--- config.mk ---
export PLATFORM = ihp-sg13g2
export DESIGN_NAME = conv_mac_seq
export DESIGN_NICKNAME = d
export VERILOG_FILES = /design/src/rtl/conv_mac_seq.sv
export SDC_FILE = /design/constraint.sdc
export NUM_CORES = 2
export LEC_CHECK = 0
export ABC_AREA = 1
export BUFFER_PORTS_ARGS = -buffer_cell sg13g2_buf_1
export CAP_MARGIN = 20
export CORE_AREA = 24 24 500 550
export CTS_CLUSTER_SIZE = 4
export DETAILED_ROUTE_END_ITERATION = 12
export DIE_AREA = 0 0 524 574
export PLACE_DENSITY_LB_ADDON = 0.3
export SETUP_SLACK_MARGIN = 0.1
export SLEW_MARGIN = 20
export SYNTH_ARGS = -nofsm -noshare
export SYNTH_HDL_FRONTEND = slang
export SYNTH_SLANG_ARGS = --single-unit
--- constraint.sdc ---
create_clock -name clk -period 32.2 [get_ports clk]
set_input_delay 6.44 -clock clk [delete_from_list [all_inputs] [get_ports clk]]
set_output_delay 6.44 -clock clk [all_outputs]
set_load 0.01 [all_outputs]
--- src/rtl/conv_mac_seq.sv ---
// Sequential convolution MAC: one kernel window in, one signed result out.
// Ports: clk, rst (async high), in_valid/in_ready + data/weight/bias in,
//        out_valid/out_ready + result out.
module conv_mac_seq #(
  parameter int BITWIDTH     = 8,
  parameter int DATACHANNEL  = 3,
  parameter int FILTERHEIGHT = 5,
  parameter int FILTERWIDTH  = 5,
  parameter int LANES        = 5,
  parameter int SATURATE     = 1
) (
  input  logic clk,
  input  logic rst,
  input  logic in_valid,
  output logic in_ready,
  input  logic [BITWIDTH*DATACHANNEL*FILTERHEIGHT*FILTERWIDTH-1:0] data,
  input  logic [BITWIDTH*DATACHANNEL*FILTERHEIGHT*FILTERWIDTH-1:0] weight,
  input  logic [BITWIDTH-1:0] bias,
  output logic out_valid,
  input  logic out_ready,
  output logic [2*BITWIDTH-1:0] result
);

  localparam int N    = DATACHANNEL*FILTERHEIGHT*FILTERWIDTH;
  localparam bit BAD  = (LANES < 1) ? 1'b1 : ((N % LANES) != 0);
  localparam int G    = (LANES < 1) ? 1 : N / LANES;
  localparam int BW   = BITWIDTH;
  localparam int RW   = 2*BITWIDTH;
  localparam int GW   = LANES*BITWIDTH;
  localparam int ACCW = 2*BITWIDTH + $clog2(N) + 1;
  localparam int CW   = (G > 1) ? $clog2(G) : 1;

  localparam logic signed [ACCW-1:0] RMAX =
    {{(ACCW-RW+1){1'b0}}, {(RW-1){1'b1}}};
  localparam logic signed [ACCW-1:0] RMIN =
    {{(ACCW-RW+1){1'b1}}, {(RW-1){1'b0}}};

  if (BAD) begin : g_bad_cfg
    $error("conv_mac_seq: N must be a multiple of LANES, LANES >= 1");
  end

  typedef enum logic [1:0] {IDLE, BUSY, DONE} state_t;

  state_t                  state_q, state_d;
  logic [BW*N-1:0]         data_q, wgt_q;
  logic signed [ACCW-1:0]  acc_q, acc_d, grp_sum;
  logic [CW-1:0]           cnt_q;
  logic [RW-1:0]           res_d, result_q;
  logic                    last;
  logic signed [RW-1:0]    prod [LANES];

  assign last   = (cnt_q == CW'(G-1));
  assign result = result_q;

  // Operands shift down one group per BUSY cycle, so the
  // current group always sits in the low LANES taps.
  for (genvar l = 0; l < LANES; l++) begin : g_lane
    logic [BW-1:0] dl, wl;
    assign dl = data_q[l*BW +: BW];
    assign wl = wgt_q[l*BW +: BW];
    assign prod[l] = $signed({{BW{dl[BW-1]}}, dl})
                   * $signed({{BW{wl[BW-1]}}, wl});
  end

  always_comb begin
    grp_sum = '0;
    for (int l = 0; l < LANES; l++) begin
      grp_sum = grp_sum + ACCW'(prod[l]);
    end
  end

  assign acc_d = acc_q + grp_sum;

  always_comb begin
    res_d = acc_d[RW-1:0];
    if (SATURATE != 0) begin
      if (acc_d > RMAX)      res_d = RMAX[RW-1:0];
      else if (acc_d < RMIN) res_d = RMIN[RW-1:0];
    end
  end

  always_ff @(posedge clk or posedge rst) begin
    if (rst) state_q <= IDLE;
    else     state_q <= state_d;
  end

  always_comb begin
    state_d = state_q;
    unique case (state_q)
      IDLE:    if (in_valid)  state_d = BUSY;
      BUSY:    if (last)      state_d = DONE;
      DONE:    if (out_ready) state_d = IDLE;
      default: state_d = IDLE;
    endcase
  end

  always_comb begin
    in_ready  = 1'b0;
    out_valid = 1'b0;
    unique case (state_q)
      IDLE:    in_ready  = 1'b1;
      DONE:    out_valid = 1'b1;
      default: ;
    endcase
  end

  always_ff @(posedge clk or posedge rst) begin
    if (rst) begin
      data_q   <= '0;
      wgt_q    <= '0;
      acc_q    <= '0;
      cnt_q    <= '0;
      result_q <= '0;
    end else begin
      unique case (state_q)
        IDLE: if (in_valid) begin
          data_q <= data;
          wgt_q  <= weight;
          acc_q  <= ACCW'($signed(bias));
          cnt_q  <= '0;
        end
        BUSY: begin
          acc_q  <= acc_d;
          cnt_q  <= cnt_q + CW'(1);
          data_q <= data_q >> GW;
          wgt_q  <= wgt_q >> GW;
          if (last) result_q <= res_d;
        end
        default: ;
      endcase
    end
  end

endmodule

# Yosys cells after proc, flatten, opt, wreduce, memory -nomap -nowiden

Cells that the tools add are included.

Output and inout bits: 18
Flip-flop bits (word level): 1,246
Word-level logic and storage cells: 46
Input bits: 1,212

$lt $le $gt $ge: 2
Multipliers: 5
Reductions and logical operators: 5
Muxes and demuxes: 16
$add $sub $neg: 6
Equal/unequal tests: 6

Operators by type and width:

| cell                 | count |
|---|---|
| $pmux 600 s2         | 2 |
| $mux 600             | 2 |
| $mul 8x8->16         | 5 |
| $pmux 24 s2          | 1 |
| $mux 16              | 2 |
| $add 24x20->24       | 1 |
| $gt 24x16->1 const B | 1 |
| $lt 24x16->1 const B | 1 |
| $mux 24              | 1 |
| $add 19x16->20       | 1 |
| $add 18x16->19       | 1 |
| $add 17x16->18       | 1 |
| $add 16x16->17       | 1 |
| $pmux 4 s2           | 1 |
| $mux 2               | 3 |
| $ne 2x2->1 const B   | 3 |
| $pmux 2 s3           | 1 |
| $add 4x1->4 const B  | 1 |
| $eq 4x4->1 const B   | 1 |
| $mux 4               | 1 |
| $reduce_and 2->1     | 2 |
| $reduce_and 3->1     | 1 |
| $eq 2x1->1 const B   | 1 |
| $eq 2x2->1 const B   | 1 |
| 3 further kinds      | 4 |

# Longest topological paths before layout

Depth after elaboration: 9
Gate-level depth with buffers: 65
Mapped depth without buffers: 61

# Worst setup path after synthesis

No wires, ideal clock.

Path type: input to register
Start point: in in_valid
End point: reg wgt_q[523]
Required time: 32.076 ns
Buffers on the path: 5
Arrival: 7.303 ns
Setup slack: 24.773 ns
Library setup time: 0.124 ns
Stages: 10
Path through: buf_1 -> inv_1 -> a21oi_1 -> buf_1 -> inv_1 -> buf_1 -> buf_1 -> buf_1 -> a21oi_1 -> a21oi_1

Word-level cells in the longest chain between the ends: 2

RTL lines:

| element                           | RTL line | text |
|---|---|---|
| start: declaration                | 14       | `input logic in_valid,` |
| $ne 2x2->1 (no source line)       | -        |  |
| $reduce_and 2->1 (no source line) | -        |  |
| end signal: assignment            | 118      | `wgt_q <= weight;` |
| end signal: assignment            | 126      | `wgt_q <= wgt_q >> GW;` |
| end: declaration                  | 45       | `logic [BW*N-1:0] data_q, wgt_q;` |

No other way between the ends.
A chain may end at the register's enable or synchronous reset.

# Final worst setup path

Start point: in in_valid
End point: reg data_q[147]

Word-level cells in the longest chain between the ends: 2

RTL lines:

| element                           | RTL line | text |
|---|---|---|
| $ne 2x2->1 (no source line)       | -        |  |
| $reduce_and 2->1 (no source line) | -        |  |
| end signal: assignment            | 117      | `data_q <= data;` |
| end signal: assignment            | 125      | `data_q <= data_q >> GW;` |
| end: declaration                  | 45       |  |

No other way between the ends.

==> flow_summary.yaml <==
status:
  violations: "max-fanout violations"
  status: "finished, violations left"
worst_setup_path:
  rr_worst_depth: 39
  crit_path_end_kind: "register"
  crit_arrival_ns: 9.29
  reg2reg_setup_slack_ns: 25.91
  criticalPathCategory: "input pin to register"
  crit_required_ns: 32.53
  r2r_end: "result[11]$_DFFE_PP0P_"
  startpoint_type: "input pin"
  crit-reg2reg-launch: "data_q[39]$_DFFE_PP0P_"
  critPathMaxFanout: 8
global_route:
  track_usage: 0.167
  grt-ovfl-total: 0
  grt_pass1_vias: 77500
  antenna_found_initial: 26
  grt_max_degree: 17
  grt_pass1_wl_um: 580000
drt:
  dr.pass1.iters: 5
  dr_total_vias: 80300
  drc: 0
  routedWlPerCell_um: 31.8
  drt-total-wl_um: 403000
  ant_nets: 0
  first_iter_violations: 6202
  post_drt_via_cell_ratio: 6.33
final_layout:
  fillers: 11400
  ff_latch_area_sq_mm: 0.0610
  fin_nets: 13900
  finalNonFillerCells: 12700
  syn_to_final_growth_pct: 18.8
  multi_input_area_sq_mm: 0.0731
  drive_gt1_frac: 0.0590
cts:
  htree_levels: 6
  ctsHoldBuffers: 0
  cts.clk_slew.worst_paths_ns: 0.02
  root_buffer: "buf_16"
  numCtsBuffers: 393
  post-cts-setup-buffers: 0
  clk_latency_ns: 0.47
  clock-sinks: 1246
  post_cts_resized: 0
  tritoncts: "built"
  clock_path_buffers: 4
synth:
  yosysSeqAreaShare: 0.418
  syn-cell-area_sq_mm: 0.146
  syn_avg_cell_area_sq_um: 13.6
  yosys-top-cells-area: "dfrbpq_1, a21oi_1, o21ai_1, nand2b_1, nor2_1"
  synth_common_cells: "a21oi_1, nor2_1, dfrbpq_1"
  synth_seq_cells: 1246
  synth_largest_area_cell: "dfrbpq_1"
  synth_ff_type: "dfrbpq_1"
  synth.top_cell.area_share: 0.418
  syn_nets: 12000
  yosysWarningCount: 1
  yosysMostFrequentCell: "a21oi_1"
  synth_cell_types: 34
  synth_cells: 10700
sta:
  hold_violations: 0
  fin_crit_ns: 8.96
  tns_ns: 0
  drv_fanout: 1
  finalCritPeriodShare: 0.278
  setup_viol: 0
  rsz0062_at_grt: "false"
  fmax_mhz: 112
  max_slew_margin: 0.527
  finalMaxSlewViolations: 0
  tightestPinTransition_ns: 1.19
  finClkSkew_ns: 0.0584
floorplan:
  die_x_um: 524
  ios: 1230
  rows: 138
  die_area_sq_mm: 0.301
  die_h_um: 574
  start_util: 0.588
  core_sq_mm: 0.248
  tap_cells: 0
placement:
  hpwlAfterDp_um: 332000
  io_buffers: 1229
  place_congestion: 0.656
  dp.cells: 12300
worst_hold_path:
  holdPathStages: 2
  worstHoldEndpoint: "data_q[534]$_DFFE_PP0P_"
  hp-start: "data_q[534]$_DFFE_PP0P_"
  hold_class: "register to register"
run:
  drv_cap: 0
-- how the worst max path moves through the flow --
stage	start	end	slack, ns
after floorplan	rst	acc_q[0]$_DFFE_PP0P_	4.71
after global placement	in_valid	data_q[143]$_DFFE_PP0P_	22.88
after detailed placement	in_valid	data_q[142]$_DFFE_PP0P_	22.81
after CTS	in_valid	data_q[147]$_DFFE_PP0P_	23.36
after global routing	in_valid	data_q[147]$_DFFE_PP0P_	23.26
final	in_valid	data_q[147]$_DFFE_PP0P_	23.24
-- state kept, by name (all words and copies together), names as in the netlist --
| name | cells |
|---|---|
| state_q | 2 |
| data_q | 600 |
| result | 16 |
| cnt_q | 4 |
| acc_q | 24 |
| wgt_q | 600 |
-- cells by family after synthesis --
logic type / Yosys count / synth area share
flip-flops: 1246 / 0.418
XOR/XNOR: 797 / 0.0793
AO/OA/AOI/OAI: 2808 / 0.177
buffers and inverters: 1542 / 0.0806
AND/OR/NAND/NOR: 4348 / 0.245
-- per-layer routing --
metal,vias to the layer above,global-route usage,wire length (um)
Metal1,39400,-,-
Metal2,37100,0.391,190000
Metal3,3666,0.271,181000
Metal4,136,0.0131,29400
Metal5,-,0.00368,2810
-- per-stage QoR --
stage | utilization | hold slack (ns) | area [sq um] | worst slack, ns
after floorplan | - | 0.270 | 146000 | 4.71
after global placement | 0.625 | 0.278 | 155000 | 22.88
after detailed placement | 0.625 | 0.283 | 155000 | 22.81
after CTS | 0.699 | 0.289 | 173000 | 23.36
after global routing | 0.699 | 0.271 | 173000 | 23.26
final | 0.699 | 0.287 | 173000 | 23.24
-- placed cells by master, fill, tap and decap left out --
cell       count
a21o_1        34
a21oi_1     1509
a21oi_2       30
a221oi_1       2
a22oi_1       41
and2_1        60
antennanp      7
buf_1       2304
buf_16       401
dfrbpq_1    1246
inv_1        739
inv_16         1
inv_2         25
inv_4          1
nand2_1     1051
nand2_2      244
nand2b_1    1147
nand2b_2       9
nand3_1      321
nand3b_1       7
nand4_1        7
nor2_1      1341
nor2_2        20
nor2b_1      105
nor2b_2       15
nor3_1        11
nor3_2         1
o21ai_1     1192
or2_1          8
or2_2          1
xnor2_1      529
xor2_1       268
-- area by class of cell --
class | instances | share of cell area
inverter | 765 | 0.0245
clock buffer | 401 | 0.105
timing repair buffer | 2304 | 0.0964
multi-input combinational | 7953 | 0.422
clock inverter | 1 | 0.0000419
antenna | 7 | 0.000220
sequential | 1246 | 0.352
-- worst max-delay path, stage by stage --
cell     delay (ns)
buf_1          0.16
inv_1          0.06
a21oi_1        0.26
buf_1          0.23
buf_1          0.31
buf_1          0.27
buf_1          0.18
buf_1          0.17
buf_1          0.15
buf_1          0.20
buf_1          0.19
buf_1          0.20
buf_1          0.17
buf_1          0.16
nor2_1         0.06
a21oi_1        0.07
Power is not shown: default switching activity piles up to over one toggle a cycle in this logic, so the estimate is an artifact.
